[src/rtl/lsp_prev_update_pkg.sv]
`default_nettype none
// lsp_prev_update_pkg: shared G.729 LSP constants and history-update FSM states.
// Rev 1.0 - initial release
package lsp_prev_update_pkg;

   localparam int unsigned G729_M     = 10;
   localparam int unsigned G729_MA_NP = 4;
   localparam int unsigned ADDR_W     = 11;

   typedef enum logic [1:0] {
      ST_IDLE  = 2'd0,
      ST_ISSUE = 2'd1,
      ST_WAIT  = 2'd2,
      ST_FIN   = 2'd3
   } lsp_state_e;

endpackage
`default_nettype wire

[src/rtl/lsp_prev_update.sv]
`default_nettype none
// lsp_prev_update: shifts the MA-predictor history down one row, then stores lsp_ele in row 0.
// Rev 1.0 - initial release
module lsp_prev_update
   import lsp_prev_update_pkg::*;
#(
   parameter int unsigned M     = G729_M,
   parameter int unsigned MA_NP = G729_MA_NP
) (
   input  logic        clk,
   input  logic        reset,
   input  logic        start,
   input  logic [10:0] lspEleAddr,
   input  logic [10:0] freqPrevAddr,
   output logic        copyStart,
   output logic [10:0] copyXAddr,
   output logic [10:0] copyYAddr,
   output logic [15:0] copyL,
   input  logic        copyDone,
   output logic        busy,
   output logic        done
);

   localparam int unsigned    K_W     = (MA_NP > 1) ? $clog2(MA_NP) : 1;
   localparam logic [10:0]    M_ADDR  = 11'(M);
   localparam logic [10:0]    TOP_OFS = 11'((MA_NP - 1) * M);
   localparam logic [K_W-1:0] K_TOP   = K_W'(MA_NP - 1);
   localparam logic [K_W-1:0] K_ONE   = K_W'(1);

   lsp_state_e     state_q, state_d;
   logic [K_W-1:0] k_q, k_d;
   logic [10:0]    y_q, y_d;
   logic [10:0]    lsp_q, lsp_d;

   always_ff @(posedge clk) begin
      if (reset) begin
         state_q <= ST_IDLE;
         k_q     <= '0;
         y_q     <= '0;
         lsp_q   <= '0;
      end else begin
         state_q <= state_d;
         k_q     <= k_d;
         y_q     <= y_d;
         lsp_q   <= lsp_d;
      end
   end

   always_comb begin
      state_d = state_q;
      k_d     = k_q;
      y_d     = y_q;
      lsp_d   = lsp_q;
      case (state_q)
         ST_IDLE: begin
            if (start) begin
               lsp_d   = lspEleAddr;
               k_d     = K_TOP;
               y_d     = freqPrevAddr + TOP_OFS;
               state_d = ST_ISSUE;
            end
         end
         ST_ISSUE: state_d = ST_WAIT;
         ST_WAIT: begin
            // Row pointer walks downward one row per completed copy.
            if (copyDone) begin
               if (k_q == '0) begin
                  state_d = ST_FIN;
               end else begin
                  k_d     = k_q - K_ONE;
                  y_d     = y_q - M_ADDR;
                  state_d = ST_ISSUE;
               end
            end
         end
         ST_FIN:  state_d = ST_IDLE;
         default: state_d = ST_IDLE;
      endcase
   end

   // Addresses derive only from registered state, so they hold through ISSUE and WAIT.
   assign copyStart = (state_q == ST_ISSUE);
   assign busy      = (state_q != ST_IDLE);
   assign done      = (state_q == ST_FIN);
   assign copyYAddr = y_q;
   assign copyXAddr = (k_q == '0) ? lsp_q : (y_q - M_ADDR);
   assign copyL     = 16'(M);

endmodule
`default_nettype wire

[config.mk]
export PLATFORM = asap7
export DESIGN_NAME = lsp_prev_update
export DESIGN_NICKNAME = d
export VERILOG_FILES = /design/src/rtl/lsp_prev_update_pkg.sv /design/src/rtl/lsp_prev_update.sv
export SDC_FILE = /design/constraint.sdc
export NUM_CORES = 1
export LEC_CHECK = 0
export BUFFER_PORTS_ARGS = -buffer_cell BUFx2_ASAP7_75t_R
export CORE_UTILIZATION = 52
export CORNER = WC
export DETAILED_ROUTE_END_ITERATION = 12
export GPL_ROUTABILITY_DRIVEN = 0
export PLACE_DENSITY = 0.85
export SYNTH_ARGS = -nofsm -noshare
export SYNTH_HDL_FRONTEND = slang
export SYNTH_SLANG_ARGS = --single-unit
[constraint.sdc]
# times in ps, capacitances in fF
create_clock -name clk -period 460 [get_ports clk]
set_clock_uncertainty 15 [all_clocks]
set_input_delay 92 -clock clk [delete_from_list [all_inputs] [get_ports clk]]
set_output_delay 92 -clock clk [all_outputs]
set_load 0.5 [all_outputs]
[asap7_excerpts/config.mk]
# Some lines of asap7/config.mk
# The design's config.mk overrides what is set with ?=.
export DONT_USE_CELLS          = *x1p*_ASAP7* *xp*_ASAP7*
export DONT_USE_CELLS          += SDF* ICG*
export MIN_ROUTING_LAYER       ?= M2
export MIN_CLK_ROUTING_LAYER   ?= M4
export MAX_ROUTING_LAYER       ?= M7
[asap7_excerpts/tech.lef]
# Some lines of asap7/lef/asap7_tech_1x_201209.lef
LAYER M2
  TYPE ROUTING ;
  DIRECTION HORIZONTAL ;
  WIDTH 0.018 ;
  PITCH 0.045 0.036 ;
END M2
LAYER M3
  TYPE ROUTING ;
  DIRECTION VERTICAL ;
  PITCH 0.036 ;
  WIDTH 0.018 ;
END M3
LAYER M4
  TYPE ROUTING ;
  DIRECTION HORIZONTAL ;
  PITCH 0.048 ;
  WIDTH 0.024 ;
END M4
LAYER M5
  TYPE ROUTING ;
  DIRECTION VERTICAL ;
  PITCH 0.048 ;
  WIDTH 0.024 ;
END M5
LAYER M6
  TYPE ROUTING ;
  DIRECTION HORIZONTAL ;
  PITCH 0.064 ;
  WIDTH 0.032 ;
END M6
LAYER M7
  TYPE ROUTING ;
  DIRECTION VERTICAL ;
  PITCH 0.064 ;
  WIDTH 0.032 ;
  TYPE ROUTING ;
  DIRECTION VERTICAL ;
END M7
# Some lines of asap7/lef/asap7sc7p5t_28_R_1x_220121a.lef
SITE asap7sc7p5t
  CLASS CORE ;
  SIZE 0.054 BY 0.270 ;
END asap7sc7p5t
[asap7_excerpts/setRC.tcl]
# Some lines of asap7/setRC.tcl
# Resistance in kohm and capacitance in fF, per um of wire. Final timing uses extracted values instead.
set_layer_rc -layer M2 -resistance 4.62311E-02 -capacitance 1.84542E-01
set_layer_rc -layer M3 -resistance 3.63251E-02 -capacitance 1.53955E-01
set_layer_rc -layer M4 -resistance 2.03083E-02 -capacitance 1.89434E-01
set_layer_rc -layer M5 -resistance 1.93005E-02 -capacitance 1.71593E-01
set_layer_rc -layer M6 -resistance 1.18619E-02 -capacitance 1.76146E-01
set_layer_rc -layer M7 -resistance 1.25311E-02 -capacitance 1.47030E-01
set_wire_rc -signal -resistance 3.23151E-02 -capacitance 1.73323E-01
set_wire_rc -clock -resistance 5.13971E-02 -capacitance 1.44549E-01
[asap7_excerpts/cells.lib]
/* Excerpt of the cell library that the flow read, with its values unchanged. Cells: for some kinds
   of gate, the type with the most instances after synthesis of run 1. Some cells of the worst setup
   path after layout of run 1 are included. Some of that path's arcs have their delay table, in
   full. Where several tables fit an arc's edges, the slowest sets its delay; tables that set no
   delay on this path are left out. Further tables are examples, with their first few index points
   only. Units and nominal conditions, the same in each file, are given once. Everything else is
   left out. */
/* asap7/lib/NLDM/asap7sc7p5t_INVBUF_RVT_SS_nldm_220122.lib.gz */
library (asap7sc7p5t_INVBUF_RVT_SS_nldm_211120) {
  delay_model : table_lookup;
  capacitive_load_unit (1,ff);
  leakage_power_unit : "1pW";
  time_unit : "1ps";
  voltage_unit : "1V";
  input_threshold_pct_fall : 50;
  input_threshold_pct_rise : 50;
  nom_temperature : 100;
  nom_voltage : 0.63;
  output_threshold_pct_fall : 50;
  output_threshold_pct_rise : 50;
  slew_lower_threshold_pct_fall : 10;
  slew_lower_threshold_pct_rise : 10;
  slew_upper_threshold_pct_fall : 90;
  slew_upper_threshold_pct_rise : 90;
  operating_conditions (PVT_0P63V_100C) {
    process : 1;
    temperature : 100;
    voltage : 0.63;
  }
  cell (BUFx2_ASAP7_75t_R) {
    area : 0.0729;
    leakage_power () {
      value : 1885.9;
    }
    pin (Y) {
      direction : output;
      function : "A";
      max_capacitance : 92.16;
    }
    pin (A) {
      direction : input;
      capacitance : 0.5065;
    }
  }
  cell (INVx1_ASAP7_75t_R) {
    area : 0.04374;
    leakage_power () {
      value : 707.158;
    }
    pin (Y) {
      direction : output;
      function : "!A";
      max_capacitance : 46.08;
    }
    pin (A) {
      direction : input;
      capacitance : 0.578766;
    }
  }
}
/* asap7/lib/NLDM/asap7sc7p5t_SEQ_RVT_SS_nldm_220123.lib */
library (asap7sc7p5t_SEQ_RVT_SS_nldm_220123) {
  power_lut_template (passive_power_template_7x1) {
    variable_1 : input_transition_time;
  }
  cell (DFFHQNx1_ASAP7_75t_R) {
    area : 0.2916;
    leakage_power () {
      value : 3148.24;
    }
    pin (QN) {
      direction : output;
      function : "IQN";
      max_capacitance : 46.08;
    }
    pin (CLK) {
      direction : input;
      capacitance : 0.446638;
      internal_power () {
        when : "(!D * !QN)";
        fall_power (passive_power_template_7x1) {
          index_1 ("5, 10");
          values ( \
            "0.451302, 0.449199" \
          );
        }
      }
    }
    pin (D) {
      direction : input;
      capacitance : 0.524726;
    }
    ff (IQN,IQNN) {
      clocked_on : "CLK";
      next_state : "!D";
    }
  }
}
/* asap7/lib/NLDM/asap7sc7p5t_SIMPLE_RVT_SS_nldm_211120.lib.gz */
library (asap7sc7p5t_SIMPLE_RVT_SS_nldm_211120) {
  lu_table_template (delay_template_7x7_x1) {
    variable_1 : input_net_transition;
    variable_2 : total_output_net_capacitance;
  }
  cell (AND4x1_ASAP7_75t_R) {
    area : 0.10206;
    pin (Y) {
      direction : output;
      function : "(A * B * C * D)";
      max_capacitance : 46.08;
      timing () {
        related_pin : "A";
        timing_sense : positive_unate;
        timing_type : combinational;
        cell_rise (delay_template_7x7_x1) {
          index_1 ("5, 10, 20, 40, 80, 160, 320");
          index_2 ("0.72, 1.44, 2.88, 5.76, 11.52, 23.04, 46.08");
          values ( \
            "39.1827, 45.6972, 56.7521, 76.3019, 113.617, 187.394, 334.621", \
            "40.2212, 46.7125, 57.6849, 77.281, 114.573, 188.429, 335.688", \
            "42.5681, 49.0651, 60.0527, 79.6205, 116.932, 190.724, 337.971", \
            "48.3751, 54.798, 65.6762, 85.3369, 122.654, 196.459, 343.713", \
            "58.105, 64.7437, 75.8849, 95.6346, 132.991, 206.779, 354.038", \
            "72.2912, 79.0489, 90.3428, 110.187, 148.354, 222.129, 369.276", \
            "93.3918, 100.515, 112.185, 132.275, 170.08, 244.746, 392.449" \
          );
        }
      }
    }
    pin (A) {
      direction : input;
      capacitance : 0.553061;
    }
    pin (B) {
      direction : input;
      capacitance : 0.510941;
    }
    pin (C) {
      direction : input;
      capacitance : 0.507309;
    }
    pin (D) {
      direction : input;
      capacitance : 0.526481;
    }
  }
  cell (NAND2x1_ASAP7_75t_R) {
    area : 0.08748;
    leakage_power () {
      value : 1019.9;
    }
    pin (Y) {
      direction : output;
      function : "(!A) + (!B)";
      max_capacitance : 46.08;
    }
    pin (A) {
      direction : input;
      capacitance : 0.924899;
    }
    pin (B) {
      direction : input;
      capacitance : 0.924444;
    }
  }
  cell (XNOR2x2_ASAP7_75t_R) {
    area : 0.16038;
    pin (Y) {
      direction : output;
      function : "(A * B) + (!A * !B)";
      max_capacitance : 92.16;
      timing () {
        related_pin : "B";
        timing_sense : negative_unate;
        timing_type : combinational;
        when : "!A";
        cell_fall (delay_template_7x7_x1) {
          index_1 ("5, 10, 20, 40, 80, 160, 320");
          index_2 ("1.44, 2.88, 5.76, 11.52, 23.04, 46.08, 92.16");
          values ( \
            "51.3078, 56.915, 65.9731, 81.4372, 110.101, 166.17, 277.841", \
            "52.9318, 58.5412, 67.5719, 83.0683, 111.733, 167.797, 279.48", \
            "55.9515, 61.5495, 70.5937, 86.0931, 114.759, 170.833, 282.501", \
            "61.3654, 66.9726, 76.0082, 91.496, 120.165, 176.244, 287.913", \
            "69.093, 74.6678, 83.7015, 99.2027, 127.833, 183.915, 295.574", \
            "80.7825, 86.3606, 95.3609, 110.77, 139.363, 195.42, 307.062", \
            "97.6364, 103.203, 112.251, 127.734, 156.332, 212.305, 323.952" \
          );
        }
      }
    }
    pin (A) {
      direction : input;
      capacitance : 0.902191;
    }
    pin (B) {
      direction : input;
      capacitance : 0.858791;
    }
  }
}
Cells and area after synthesis of run 1, for the excerpt's cell types.
Instances and area: BUFx2 (count 36, area of all instances 2.624 µm²); DFFHQNx1 (count 26, area of all instances 7.582 µm²); NAND2x1 (count 20, area of all instances 1.750 µm²); INVx1 (count 20, area of all instances 0.875 µm²); XNOR2x2 (count 11, area of all instances 1.764 µm²); AND4x1 (count 3, area of all instances 0.306 µm²); types not in the excerpt (25) (count 120, area of all instances 12.437 µm²); total (count 236, area of all instances 27.338 µm²).

Worst setup path after layout of run 1, arc by arc. Loads are pin plus wire capacitance. Wire resistance can move a delay away from a plain table lookup.

Kind: register to output. Launch clock arrival: 76.3 ps.

Arcs: DFFHQNx1 (timing arc CLK to QN, edge in and out rise to rise, wire delay to the input 0.0 ps, slew at the input 71.5 ps, fanout 2, output load 1.45 fF, arc delay 97.0 ps); AND4x1 (timing arc A to Y, edge in and out rise to rise, wire delay to the input 0.2 ps, slew at the input 39.0 ps, fanout 3, output load 1.86 fF, arc delay 57.6 ps); AND4x1 (timing arc A to Y, edge in and out rise to rise, wire delay to the input 0.2 ps, slew at the input 39.1 ps, fanout 2, output load 1.53 fF, arc delay 55.2 ps); XNOR2x2 (timing arc B to Y, edge in and out rise to fall, wire delay to the input 0.1 ps, slew at the input 34.6 ps, fanout 1, output load 0.71 fF, arc delay 57.1 ps); AO21x1 (timing arc A2 to Y, edge in and out fall to fall, wire delay to the input 0.1 ps, slew at the input 15.6 ps, fanout 1, output load 0.78 fF, arc delay 31.8 ps); BUFx3 (timing arc A to Y, edge in and out fall to fall, wire delay to the input 0.0 ps, slew at the input 16.0 ps, fanout 1, output load 0.65 fF, arc delay 26.8 ps).

Arrival time: 402.3 ps. Data required time: 353.0 ps. Setup slack: -49.3 ps.

==> insert_results.sql, run 1 <==
INSERT INTO impl_metrics (metric_group, metric, value, unit) VALUES
('logic_synthesis', 'seq_area_frac_synth', '27.73', '%'),
('route', 'drt-wirelength-per-cell', '1.599', 'um'),
('floorplanning', 'die_h', '9.250', 'um'),
('logic_synthesis', 'mappedNetlistArea', '27.34', 'sq um'),
('global_routing', 'overflow', '0', ''),
('floorplanning', 'die-area', '85.56', 'sq um'),
('setup_path', 'cp_num_buf_inv', '1', ''),
('finish', 'antenna_cells', '0', ''),
('floorplanning', 'die_width', '9.250', 'um'),
('status', 'outcome', 'finished, violations left', ''),
('setup_path', 'worstReg2RegStart', 'state_q[0]', ''),
('sta', 'worst_slew_pin_slew', '182.1', 'ps'),
('logic_synthesis', 'synth_cells', '236', ''),
('cts', 'cts_made_buffers', '3', ''),
('logic_synthesis', 'yosys_register_bits', '26', ''),
('sta', 'timing.final.max_slew_violations', '0', ''),
('cts', 'cts.reportedPaths.clkPinSlew', '72', 'ps'),
('floorplanning', 'start_util', '54.22', '%'),
('route', 'dr.first_iter.drc_count', '36', ''),
('logic_synthesis', 'synth_largest_area_cell', 'DFFHQNx1_ASAP7_75t_R', ''),
('route', 'drt_first_pass_iters', '3', ''),
('setup_path', 'critical-path-max-stage-delay', '97', 'ps'),
('finish', 'num-fill-cells', '290', ''),
('pwr', 'p_per_cell_area', '5207', 'mW/mm^2'),
('sta', 'setup_repair_after_global_routing_missed_its_margin', 'true', ''),
('hold_path', 'holdCritPathClass', 'input pin to flop', ''),
('route', 'drcViolationCount', '0', ''),
('floorplanning', 'io_pins', '67', ''),
('finish', 'fin_nets', '309', ''),
('setup_path', 'critical_path.cell_chain', 'AND4x1 > AND4x1 > XNOR2x2 > AO21x1 > BUFx3', ''),
('cts', 'numClockSinks', '26', ''),
('pwr', 'power.static_leakage', '0.3723', 'uW'),
('sta', 'slew_headroom', '43.09', '%'),
('logic_synthesis', 'synthesis.yosys.warnings', '1', ''),
('logic_synthesis', 'syn_avg_cell_area', '0.1158', 'sq um'),
('setup_path', 'critPathSlowestCell', 'DFFHQNx1_ASAP7_75t_R', ''),
('hold_path', 'worstHoldStart', 'reset', ''),
('setup_path', 'rr_worst_depth', '5', ''),
('cts', 'insertion_delay', '77', 'ps'),
('setup_path', 'cp.required', '353', 'ps'),
('sta', 'totalNegativeSetupSlack', '-234.3', 'ps'),
('flow_run', 'timing.max_cap.violations', '0', ''),
('setup_path', 'critPathMaxFanout', '3', ''),
('setup_path', 'worst-endpoint-arrival', '402', 'ps'),
('global_routing', 'wire_length_of_the_first_global_routing_pass', '863', 'um'),
('setup_path', 'worst_setup_path_end_kind', 'primary output', ''),
('hold_path', 'hold-path-cell-count', '2', ''),
('global_routing', 'vias_in_the_first_global_route', '2044', ''),
('setup_path', 'cp_top_family', 'simple AND/OR/NAND/NOR gates', ''),
('logic_synthesis', 'yosys-top-cells-area', 'DFFHQNx1_ASAP7_75t_R 28%, BUFx2_ASAP7_75t_R 9.6%, OA211x2_ASAP7_75t_R 7.3%', ''),
('sta', 'timing.final.crit_period', '509.3', 'ps'),
('floorplanning', 'placeableCoreArea', '50.42', 'sq um'),
('cts', 'clockBufferDepth', '2', ''),
('setup_path', 'worst_reg_to_reg_setup_slack', '62', 'ps'),
('sta', 'timing.final.setup_violations', '8', ''),
('cts', 'cts_tree', 'built', ''),
('route', 'drtAntennaViolNets', '0', ''),
('floorplanning', 'rows', '26', ''),
('setup_path', 'worstSetupPathType', 'flop to primary output', ''),
('sta', 'fin_hold_ws', '33.25', 'ps'),
('route', 'postRouteWirelength', '534', 'um'),
('route', 'dr_total_vias', '2089', ''),
('logic_synthesis', 'yosys.cell_types.count', '31', ''),
('global_routing', 'grtUsageTotal', '7.550', '%'),
('setup_path', 'r2r-end', 'copyYAddr[5]', ''),
('logic_synthesis', 'synth_top_area_share', '27.73', '%'),
('finish', 'syn2layout_area_growth', '18.08', '%'),
('setup_path', 'worstSetupStartpointType', 'flop', ''),
('sta', 'final_hold_violating_endpoints', '0', ''),
('pwr', 'power.ir.vdd_worst', '1.771', 'mV'),
('hold_path', 'hold_path_end', 'copyYAddr[2]', ''),
('global_routing', 'maximum_number_of_pins_on_one_net_before_global_route_repair', '29', ''),
('route', 'avgViaCountPerCell', '6.254', ''),
('setup_path', 'cpMostUsedCell', 'AND4x1_ASAP7_75t_R', ''),
('sta', 'clock.fmax', '1963', 'MHz'),
('placed_design', 'portBuffers', '50', ''),
('sta', 'finalCritPeriodShare', '110.7', '%'),
('status', 'violations', 'negative setup slack', ''),
('placed_design', 'hpwl', '407.8', 'um'),
('cts', 'cts_max_level', '1', ''),
('cts', 'ctsRootBufferMaster', 'BUFx2_ASAP7_75t_R', ''),
('finish', 'layout-drive-gt1-share', '45.39', '%'),
('sta', 'postLayoutSetupSlackWorst', '-49.33', 'ps');
[power breakdown]
| part | internal, uW | switching (uW) | total (uW) | leakage (uW) |
|---|---|---|---|---|
| clock | 8.37 | 16.0 | 24.4 | 0.00471 |
| combinational | 43.9 | 34.8 | 79.0 | 0.295 |
| sequential | 60.5 | 4.14 | 64.7 | 0.0727 |
[layout by cell type (no fill, tap or decap), drive strengths merged, types with 3 or more instances in the layout]
cell / synthesis / routed
OR3: 6 / 6
INV: 20 / 20
BUF: 44 / 76
XNOR2: 12 / 12
OA211: 17 / 17
AO21: 16 / 16
AND4: 3 / 3
NAND2: 21 / 21
OA21: 9 / 9
DFFHQN: 26 / 26
AOI21: 14 / 14
OAI21: 6 / 6
AND3: 14 / 14
AND2: 7 / 7
TIELO: 1 / 14
NOR2: 10 / 10
[metal layers]
layer	wire (um)	part of all wire (%)	global-route usage [%]
M2	199	37	15.33
M3	258	48	15.83
M4	47	8.8	2.975
M5	29	5.4	2.465
M6	0	0	0
M7	0	0	0
[worst reg2reg max path: cells and delay by family, from the launching register on]
family	cells	stage delay, ps
AO/OA/AOI/OAI	2	80
buffers and inverters	1	55
flip-flops	1	115
AND/OR/NAND/NOR	2	115
[through the flow]
step / instance area [sq um] / power, uW / worst slack (ps) / util [%] / instances
after detailed placement: 30.41 / 137.9 / 35.47 / 60.32 / 319
after CTS: 31.97 / 166.7 / -51.25 / 63.42 / 332
after global placement: 30.41 / 137.4 / 39.21 / 60.32 / 319
final: 32.28 / 168.1 / -49.33 / 64.03 / 334
after global routing: 32.28 / 173.7 / -62.95 / 64.03 / 334
after floorplan: 27.95 / 125.1 / 48.64 / - / 250
[cell type report]
| type | count | area [sq um] | share of cell area (%) |
|---|---|---|---|
| sequential | 26 | 7.582 | 23.49 |
| tap | 52 | 1.516 | 4.697 |
| inverter | 20 | 0.8748 | 2.710 |
| clock buffer | 4 | 0.3353 | 1.039 |
| multi-input combinational | 144 | 15.57 | 48.24 |
| timing repair buffer | 72 | 5.701 | 17.66 |
| tie | 16 | 0.6998 | 2.168 |
[kinds of logic after synthesis]
family	count (synthesis)	share of synthesized area, %
buf+inv	64	16.11
other cells	2	0.3200
simple gates	65	21.65
compound gates	66	26.51
flops	26	27.73
xor+xnor	13	7.680
[how the worst max path moves through the flow]
stage | from | slack, ps | cells past startpoint | end
after floorplan | copyYAddr[1] | 49 | 6 | copyXAddr[6]
after global placement | copyYAddr[7] | 39 | 5 | copyXAddr[10]
after detailed placement | copyYAddr[7] | 35 | 5 | copyXAddr[10]
after CTS | copyYAddr[6] | -51 | 5 | copyXAddr[10]
after global routing | copyYAddr[5] | -63 | 5 | copyXAddr[10]
final | copyYAddr[5] | -49 | 5 | copyXAddr[10]
[state kept, by name, summed over array words and instances (netlist names)]
| signal | flops |
|---|---|
| lsp_q | 11 |
| copyYAddr | 11 |
| state_q | 2 |
| k_q | 2 |
[cell usage after synthesis]
library cell / number
BUFx2_ASAP7_75t_R: 36
DFFHQNx1_ASAP7_75t_R: 26
INVx1_ASAP7_75t_R: 20
NAND2x1_ASAP7_75t_R: 20
OA211x2_ASAP7_75t_R: 17
AO21x1_ASAP7_75t_R: 16
AND3x1_ASAP7_75t_R: 14
AOI21x1_ASAP7_75t_R: 14
XNOR2x2_ASAP7_75t_R: 11
NOR2x1_ASAP7_75t_R: 10
OA21x2_ASAP7_75t_R: 9
AND2x2_ASAP7_75t_R: 6
OAI21x1_ASAP7_75t_R: 6
OR3x1_ASAP7_75t_R: 6
BUFx3_ASAP7_75t_R: 4
AND4x1_ASAP7_75t_R: 3
BUFx6f_ASAP7_75t_R: 3
AOI211x1_ASAP7_75t_R: 2
AND2x4_ASAP7_75t_R: 1
AO221x1_ASAP7_75t_R: 1
AO32x1_ASAP7_75t_R: 1
BUFx4f_ASAP7_75t_R: 1
NAND2x2_ASAP7_75t_R: 1
OR2x2_ASAP7_75t_R: 1
OR4x1_ASAP7_75t_R: 1
OR4x2_ASAP7_75t_R: 1
OR5x1_ASAP7_75t_R: 1
TIEHIx1_ASAP7_75t_R: 1
TIELOx1_ASAP7_75t_R: 1
XNOR2x1_ASAP7_75t_R: 1
XOR2x2_ASAP7_75t_R: 1
[repair_timing]
item,CTS,global route
pin swaps,8,7
setup endpoints to repair,11,10
resized for setup,19,9
hold buffers,0,0
setup buffers,9,3
Power figures use the tool's default switching activity.
==> run 2, diff against run 1 <==
--- a/config.mk
+++ b/config.mk
@@ -5,12 +5,13 @@
 export SDC_FILE = /design/constraint.sdc
 export NUM_CORES = 1
 export LEC_CHECK = 0
+export ABC_AREA = 1
 export BUFFER_PORTS_ARGS = -buffer_cell BUFx2_ASAP7_75t_R
-export CORE_UTILIZATION = 52
+export CORE_UTILIZATION = 45
 export CORNER = WC
 export DETAILED_ROUTE_END_ITERATION = 12
 export GPL_ROUTABILITY_DRIVEN = 0
-export PLACE_DENSITY = 0.85
+export PLACE_DENSITY = 0.76
 export SYNTH_ARGS = -nofsm -noshare
 export SYNTH_HDL_FRONTEND = slang
 export SYNTH_SLANG_ARGS = --single-unit
==> insert_results.sql, run 2 <==
INSERT INTO impl_metrics (metric_group, metric, value, unit) VALUES
('status', 'outcome', 'finished, violations left', ''),
('status', 'violations', 'negative setup slack', ''),
('cts', 'ctsRootBufferMaster', 'BUFx2_ASAP7_75t_R', ''),
('sta', 'final_hold_violating_endpoints', '0', ''),
('logic_synthesis', 'synth_largest_area_cell', 'DFFHQNx1_ASAP7_75t_R', ''),
('logic_synthesis', 'synth.top_cells.by_count', '30 x AO21x1_ASAP7_75t_R, 29 x INVx1_ASAP7_75t_R, 28 x NOR2x1_ASAP7_75t_R, 26 x BUFx2_ASAP7_75t_R, 26 x DFFHQNx1_ASAP7_75t_R', ''),
('sta', 'timing.final.max_slew_violations', '0', ''),
('global_routing', 'grtUsageTotal', '6.919', '%'),
('logic_synthesis', 'synth_ff_type', 'DFFHQNx1_ASAP7_75t_R', ''),
('route', 'drt_first_pass_iters', '2', ''),
('floorplanning', 'die_width', '9.714', 'um'),
('cts', 'cts-hold-fix-buffers', '0', ''),
('route', 'dr.first_iter.drc_count', '25', ''),
('sta', 'worst_slew_pin_slew', '160.5', 'ps'),
('route', 'avgViaCountPerCell', '5.644', ''),
('pwr', 'p_per_cell_area', '5268', 'mW/mm^2'),
('floorplanning', 'placeableCoreArea', '57.97', 'sq um'),
('pwr', 'clock_power_share', '13.1', '%'),
('logic_synthesis', 'syn_avg_cell_area', '0.1102', 'sq um'),
('floorplanning', 'die-area', '94.36', 'sq um'),
('flow_run', 'timing.max_cap.violations', '0', ''),
('logic_synthesis', 'mappedNetlistArea', '26.78', 'sq um'),
('placed_design', 'dpl.cell_count', '344', ''),
('setup_path', 'critPathMaxFanout', '3', ''),
('logic_synthesis', 'yosys_register_bits', '26', ''),
('sta', 'timing.final.crit_period', '520.7', 'ps'),
('pwr', 'power.internal', '111.9', 'uW'),
('setup_path', 'worstSetupStartpointType', 'flop', ''),
('sta', 'clock.fmax', '1921', 'MHz'),
('logic_synthesis', 'synth_top_area_share', '28.31', '%'),
('cts', 'numClockSinks', '26', ''),
('global_routing', 'vias_in_the_first_global_route', '2026', ''),
('global_routing', 'maximum_number_of_pins_on_one_net_before_global_route_repair', '25', ''),
('sta', 'finalCritPeriodShare', '113.2', '%'),
('finish', 'syn2layout_area_growth', '24.34', '%'),
('logic_synthesis', 'synth_cells', '243', ''),
('route', 'drt-wirelength-per-cell', '1.466', 'um'),
('logic_synthesis', 'ys_async_sr_fraction', '0', '%'),
('finish', 'most_common_cell_after_layout_fill_and_taps_aside', 'BUFx2_ASAP7_75t_R', ''),
('logic_synthesis', 'yosys.cell_types.count', '24', ''),
('cts', 'insertion_delay', '78', 'ps'),
('logic_synthesis', 'synthesis.yosys.warnings', '1', ''),
('setup_path', 'worst_setup_path_end_kind', 'primary output', ''),
('cts', 'cts_max_level', '1', ''),
('floorplanning', 'start_util', '46.20', '%'),
('global_routing', 'wire_length_of_the_first_global_routing_pass', '871', 'um'),
('pwr', 'combinationalPowerShare', '49.6', '%'),
('sta', 'postLayoutSetupSlackWorst', '-60.69', 'ps'),
('global_routing', 'overflow', '0', ''),
('floorplanning', 'io_pins', '67', ''),
('setup_path', 'cp.required', '353', 'ps'),
('logic_synthesis', 'seq_area_frac_synth', '28.31', '%'),
('sta', 'setup_repair_after_global_routing_missed_its_margin', 'true', ''),
('setup_path', 'worstSetupPathType', 'flop to primary output', ''),
('sta', 'timing.final.setup_violations', '8', ''),
('pwr', 'seq_power_share', '37.3', '%'),
('sta', 'slew_headroom', '49.84', '%'),
('hold_path', 'holdCritPathClass', 'input pin to flop', ''),
('cts', 'clockBufferDepth', '2', ''),
('logic_synthesis', 'synth.most_common_cell', 'AO21x1_ASAP7_75t_R', ''),
('pwr', 'power.ir.vdd_worst', '1.392', 'mV'),
('route', 'drcViolationCount', '0', ''),
('finish', 'fin_nets', '336', ''),
('logic_synthesis', 'yosys-top-cells-area', 'DFFHQNx1_ASAP7_75t_R 28%, AOI21x1_ASAP7_75t_R 10%, AO21x1_ASAP7_75t_R 9.8%', ''),
('pwr', 'switchingPower', '63.18', 'uW'),
('cts', 'cts.reportedPaths.clkPinSlew', '74', 'ps'),
('finish', 'postLayoutCellArea', '33.30', 'sq um'),
('pwr', 'total_power', '175.4', 'uW'),
('route', 'dr_total_vias', '2060', ''),
('placed_design', 'portBuffers', '50', ''),
('setup_path', 'worst-endpoint-arrival', '414', 'ps'),
('route', 'postRouteWirelength', '535', 'um'),
('cts', 'cts_tree', 'built', ''),
('finish', 'final_cell_count_no_fill', '365', ''),
('finish', 'layout-drive-gt1-share', '41.10', '%'),
('pwr', 'net_switching_share_of_the_total_power', '36.01', '%'),
('finish', 'antenna_cells', '0', ''),
('pwr', 'power.static_leakage', '0.3899', 'uW'),
('floorplanning', 'rows', '28', ''),
('route', 'drtAntennaViolNets', '0', ''),
('floorplanning', 'die_h', '9.714', 'um'),
('cts', 'cts_made_buffers', '3', ''),
('placed_design', 'placedInstanceArea', '31.16', 'sq um'),
('finish', 'most-common-layout-cells', '61 x BUFx2_ASAP7_75t_R, 30 x AO21x1_ASAP7_75t_R, 27 x NOR2x1_ASAP7_75t_R, 26 x DFFHQNx1_ASAP7_75t_R', ''),
('placed_design', 'hpwl', '418.5', 'um'),
('sta', 'fin_hold_ws', '25.38', 'ps'),
('sta', 'totalNegativeSetupSlack', '-361.8', 'ps');
-- run 2: cell count changes after synthesis, sizes merged, moves of 2 or more --
cell    delta
AND2       +9
AOI21      +9
AOI211     -2
AO21      +15
BUF       -15
INV       +12
OA211     -13
OA21       -4
AND4       -3
XNOR2     -12
NOR2      +19
XOR2       +6
AND3      -11
-- run 2: worst paths after layout --
kind / from / end / slack [ps] / depth (start not counted)
min reg2reg: copyYAddr[6] / copyYAddr[6] / 93 / 2
max: copyYAddr[3] / copyXAddr[6] / -61 / 7
max reg2reg: state_q[1] / k_q[0] / 39 / 6
min: freqPrevAddr[8] / copyYAddr[8] / 25 / 3
-- run 2: cells by family after synthesis --
logic type / count (synthesis) / share of synthesized area [%]
other cells: 2 / 0.3266
flops: 26 / 28.31
compound gates: 70 / 26.89
xor+xnor: 7 / 4.192
simple gates: 77 / 26.18
buf+inv: 61 / 14.10
-- run 2: repair_timing --
| item | 4_1_cts | 5_1_grt |
|---|---|---|
| endpoints found under the hold margin | 0 | 0 |
| resized for setup | 25 | 6 |
| setup buffers | 12 | 5 |
| pin swaps | 9 | 6 |
| endpoints found under the setup margin | 10 | 11 |
-- run 2: routing by layer --
layer / up-vias / GRT usage (%) / wire length [um]
M4: 34 / 2.741 / 46
M2: 1052 / 14.48 / 207
M5: 0 / 2.331 / 21
M7: - / 0 / 0
M6: 0 / 0 / 0
M1: 867 / - / -
M3: 107 / 14.01 / 259
-- run 2: final cells by class --
class / instances / area, sq um
inverter: 32 / 1.575
timing repair buffer: 77 / 6.065
sequential: 26 / 7.582
tie: 16 / 0.6998
fill: 361 / 24.67
multi-input combinational: 154 / 15.45
clock inverter: 1 / 0.07290
clock buffer: 3 / 0.2187
tap: 56 / 1.633
-- run 2: worst max-delay path, cell delays in order (launching register included) --
cell and delay (ps):
DFFHQNx1_ASAP7_75t_R 102, AOI21x1_ASAP7_75t_R 42, NOR2x1_ASAP7_75t_R 36, NAND2x1_ASAP7_75t_R 31
XOR2x2_ASAP7_75t_R 44, NOR2x1_ASAP7_75t_R 17, AO21x1_ASAP7_75t_R 35, BUFx3_ASAP7_75t_R 27
-- run 2: power by group through the flow --
| stage | clock network, uW | logic [uW] | registers [uW] |
|---|---|---|---|
| floorplan | 0 | 58.6 | 67.8 |
| global placement | 0 | 75.2 | 67.5 |
| detailed placement | 0 | 75.3 | 67.7 |
| CTS | 22.9 | 83.6 | 65.4 |
| global route | 24.1 | 91.4 | 65.8 |
| finish | 22.9 | 87.1 | 65.4 |
-- run 2: per-stage QoR --
step | worst slack, ps | utilization [%]
final | -60.69 | 57.44
after global routing | -75.84 | 57.44
after detailed placement | 15.05 | 53.75
after floorplan | 45.25 | -
after global placement | 22.45 | 53.75
after CTS | -58.81 | 56.51
==> run 3, diff against run 2 <==
--- a/config.mk
+++ b/config.mk
@@ -7,11 +7,12 @@
 export LEC_CHECK = 0
 export ABC_AREA = 1
 export BUFFER_PORTS_ARGS = -buffer_cell BUFx2_ASAP7_75t_R
-export CORE_UTILIZATION = 45
+export CORE_ASPECT_RATIO = 0.75
+export CORE_UTILIZATION = 38
 export CORNER = WC
 export DETAILED_ROUTE_END_ITERATION = 12
 export GPL_ROUTABILITY_DRIVEN = 0
-export PLACE_DENSITY = 0.76
+export PLACE_DENSITY = 0.67
 export SYNTH_ARGS = -nofsm -noshare
 export SYNTH_HDL_FRONTEND = slang
 export SYNTH_SLANG_ARGS = --single-unit
==> insert_results.sql, run 3 (synthesized netlist as in run 2, its figures left out) <==
INSERT INTO impl_metrics (metric_group, metric, value, unit) VALUES
('route', 'avgViaCountPerCell', '5.705', ''),
('finish', 'syn2layout_area_growth', '23.03', '%'),
('route', 'dr_total_vias', '2048', ''),
('sta', 'setup_repair_after_global_routing_missed_its_margin', 'true', ''),
('finish', 'most_common_cell_after_layout_fill_and_taps_aside', 'BUFx2_ASAP7_75t_R', ''),
('placed_design', 'preCtsSetupSlack', '11.07', 'ps'),
('global_routing', 'use_m2', '14.66', '%'),
('floorplanning', 'rows', '26', ''),
('sta', 'slew_headroom', '50.10', '%'),
('finish', 'antenna_cells', '0', ''),
('cts', 'ctsRootBufferMaster', 'BUFx2_ASAP7_75t_R', ''),
('setup_path', 'cp.required', '353', 'ps'),
('route', 'drt_first_pass_iters', '2', ''),
('status', 'violations', 'negative setup slack', ''),
('floorplanning', 'die_width', '11.69', 'um'),
('sta', 'worst_slew_pin_slew', '159.7', 'ps'),
('pwr', 'p_per_cell_area', '5324', 'mW/mm^2'),
('route', 'm3RoutedLength', '224', 'um'),
('placed_design', 'portBuffers', '50', ''),
('setup_path', 'worst-endpoint-arrival', '410', 'ps'),
('pwr', 'power.ir.vdd_worst', '1.956', 'mV'),
('floorplanning', 'die_h', '9.271', 'um'),
('placed_design', 'hpwl', '425.8', 'um'),
('setup_path', 'worstSetupStartpointType', 'flop', ''),
('cts', 'cts_made_buffers', '3', ''),
('cts', 'cts_max_level', '1', ''),
('finish', 'num-fill-cells', '381', ''),
('global_routing', 'grt_busiest_layer', 'M2', ''),
('route', 'postRouteWirelength', '532', 'um'),
('placed_design', 'dpl.cell_count', '341', ''),
('global_routing', 'vias_in_the_first_global_route', '2001', ''),
('sta', 'timing.final.max_slew_violations', '0', ''),
('cts', 'clockBufferDepth', '2', ''),
('cts', 'cts.reportedPaths.clkPinSlew', '70', 'ps'),
('floorplanning', 'io_pins', '67', ''),
('sta', 'final_hold_violating_endpoints', '0', ''),
('finish', 'final-seq-area', '7.582', 'sq um'),
('finish', 'most-common-layout-cells', '64 x BUFx2_ASAP7_75t_R, 30 x AO21x1_ASAP7_75t_R, 28 x NOR2x1_ASAP7_75t_R, 26 x INVx1_ASAP7_75t_R, 26 x DFFHQNx1_ASAP7_75t_R', ''),
('setup_path', 'worstSetupPathType', 'flop to primary output', ''),
('hold_path', 'holdCritPathClass', 'input pin to flop', ''),
('finish', 'final_cell_count_no_fill', '359', ''),
('global_routing', 'grt_util_m4', '2.932', '%'),
('setup_path', 'worst_setup_path_end_kind', 'primary output', ''),
('flow_run', 'timing.max_cap.violations', '0', ''),
('global_routing', 'globalRoutem3Util', '10.53', '%'),
('status', 'outcome', 'finished, violations left', ''),
('sta', 'clock.fmax', '1934', 'MHz'),
('route', 'dr.first_iter.drc_count', '6', ''),
('pwr', 'power.static_leakage', '0.3806', 'uW'),
('cts', 'numClockSinks', '26', ''),
('sta', 'postLayoutSetupSlackWorst', '-56.95', 'ps'),
('finish', 'multi_input_area', '15.45', 'sq um'),
('cts', 'insertion_delay', '76', 'ps'),
('route', 'drt-wirelength-per-cell', '1.482', 'um'),
('sta', 'timing.final.crit_period', '516.9', 'ps'),
('sta', 'fin_hold_ws', '28.33', 'ps'),
('cts', 'cts-hold-fix-buffers', '0', ''),
('pwr', 'total_power', '175.4', 'uW'),
('floorplanning', 'start_util', '39.47', '%'),
('route', 'wirelength_m2', '236', 'um'),
('setup_path', 'critPathMaxFanout', '3', ''),
('global_routing', 'overflow', '0', ''),
('floorplanning', 'die-area', '108.4', 'sq um'),
('finish', 'layout-drive-gt1-share', '39.74', '%'),
('sta', 'timing.final.setup_violations', '9', ''),
('global_routing', 'wire_length_of_the_first_global_routing_pass', '864', 'um'),
('route', 'drtAntennaViolNets', '0', ''),
('global_routing', 'grtUsageTotal', '6.067', '%'),
('floorplanning', 'placeableCoreArea', '67.86', 'sq um'),
('route', 'drcViolationCount', '0', ''),
('global_routing', 'maximum_number_of_pins_on_one_net_before_global_route_repair', '25', ''),
('cts', 'cts_tree', 'built', ''),
('sta', 'finalCritPeriodShare', '112.4', '%'),
('route', 'm4_wirelength', '47', 'um'),
('finish', 'fin_nets', '334', '');
-- run 3: power by group --
group / switching, uW / leakage, uW / internal (uW) / total, uW
Sequential: 4.67 / 0.0720 / 60.5 / 65.3
Combinational: 40.6 / 0.304 / 44.8 / 85.7
Clock: 16.1 / 0.00471 / 8.37 / 24.5
Total: 61.4 / 0.381 / 114 / 175
-- run 3: layer usage --
metal | part of all wire (%) | vias up
M3 | 42 | 98
M7 | 0 | -
M2 | 44 | 1052
M1 | - | 863
M5 | 4.7 | 0
M4 | 8.8 | 35
M6 | 0 | 0
-- run 3: area by class of cell --
class	count	area share, %
Tap cell	52	4.602
Tie cell	16	2.124
Sequential cell	26	23.01
Multi-Input combinational cell	154	46.90
Clock buffer	4	1.018
Timing Repair Buffer	75	17.83
Inverter	32	4.513
-- run 3: final timing paths --
path,endpoint,cells after the start,slack [ps],startpoint
max,copyXAddr[9],6,-57,copyYAddr[3]
min,copyYAddr[8],3,28,freqPrevAddr[8]
max reg2reg,k_q[0],6,40,state_q[1]
min reg2reg,copyYAddr[6],2,90,copyYAddr[6]
-- run 3: through the flow --
stage | area (sq um) | util (%) | setup TNS [ps]
2_1_floorplan | 27.40 | - | 0
3_3_place_gp | 31.11 | 45.85 | 0
3_5_place_dp | 31.11 | 45.85 | 0
4_1_cts | 32.44 | 47.81 | -381.4
5_1_grt | 32.95 | 48.56 | -530.7
6_report | 32.95 | 48.56 | -358.3
-- run 3: what timing repair did --
item	in CTS	in global routing
resized for setup	17	6
pin swaps	9	8
endpoints found under the setup margin	10	11
setup buffers	9	6
cloned	0	0
-- run 3: worst max-delay path, stage by stage (launching register included) --
cell and delay, ps:
DFFHQNx1_ASAP7_75t_R 100, AOI21x1_ASAP7_75t_R 43, INVx2_ASAP7_75t_R 32, NAND3x1_ASAP7_75t_R 44
XOR2x2_ASAP7_75t_R 52, AO21x1_ASAP7_75t_R 33, BUFx2_ASAP7_75t_R 29
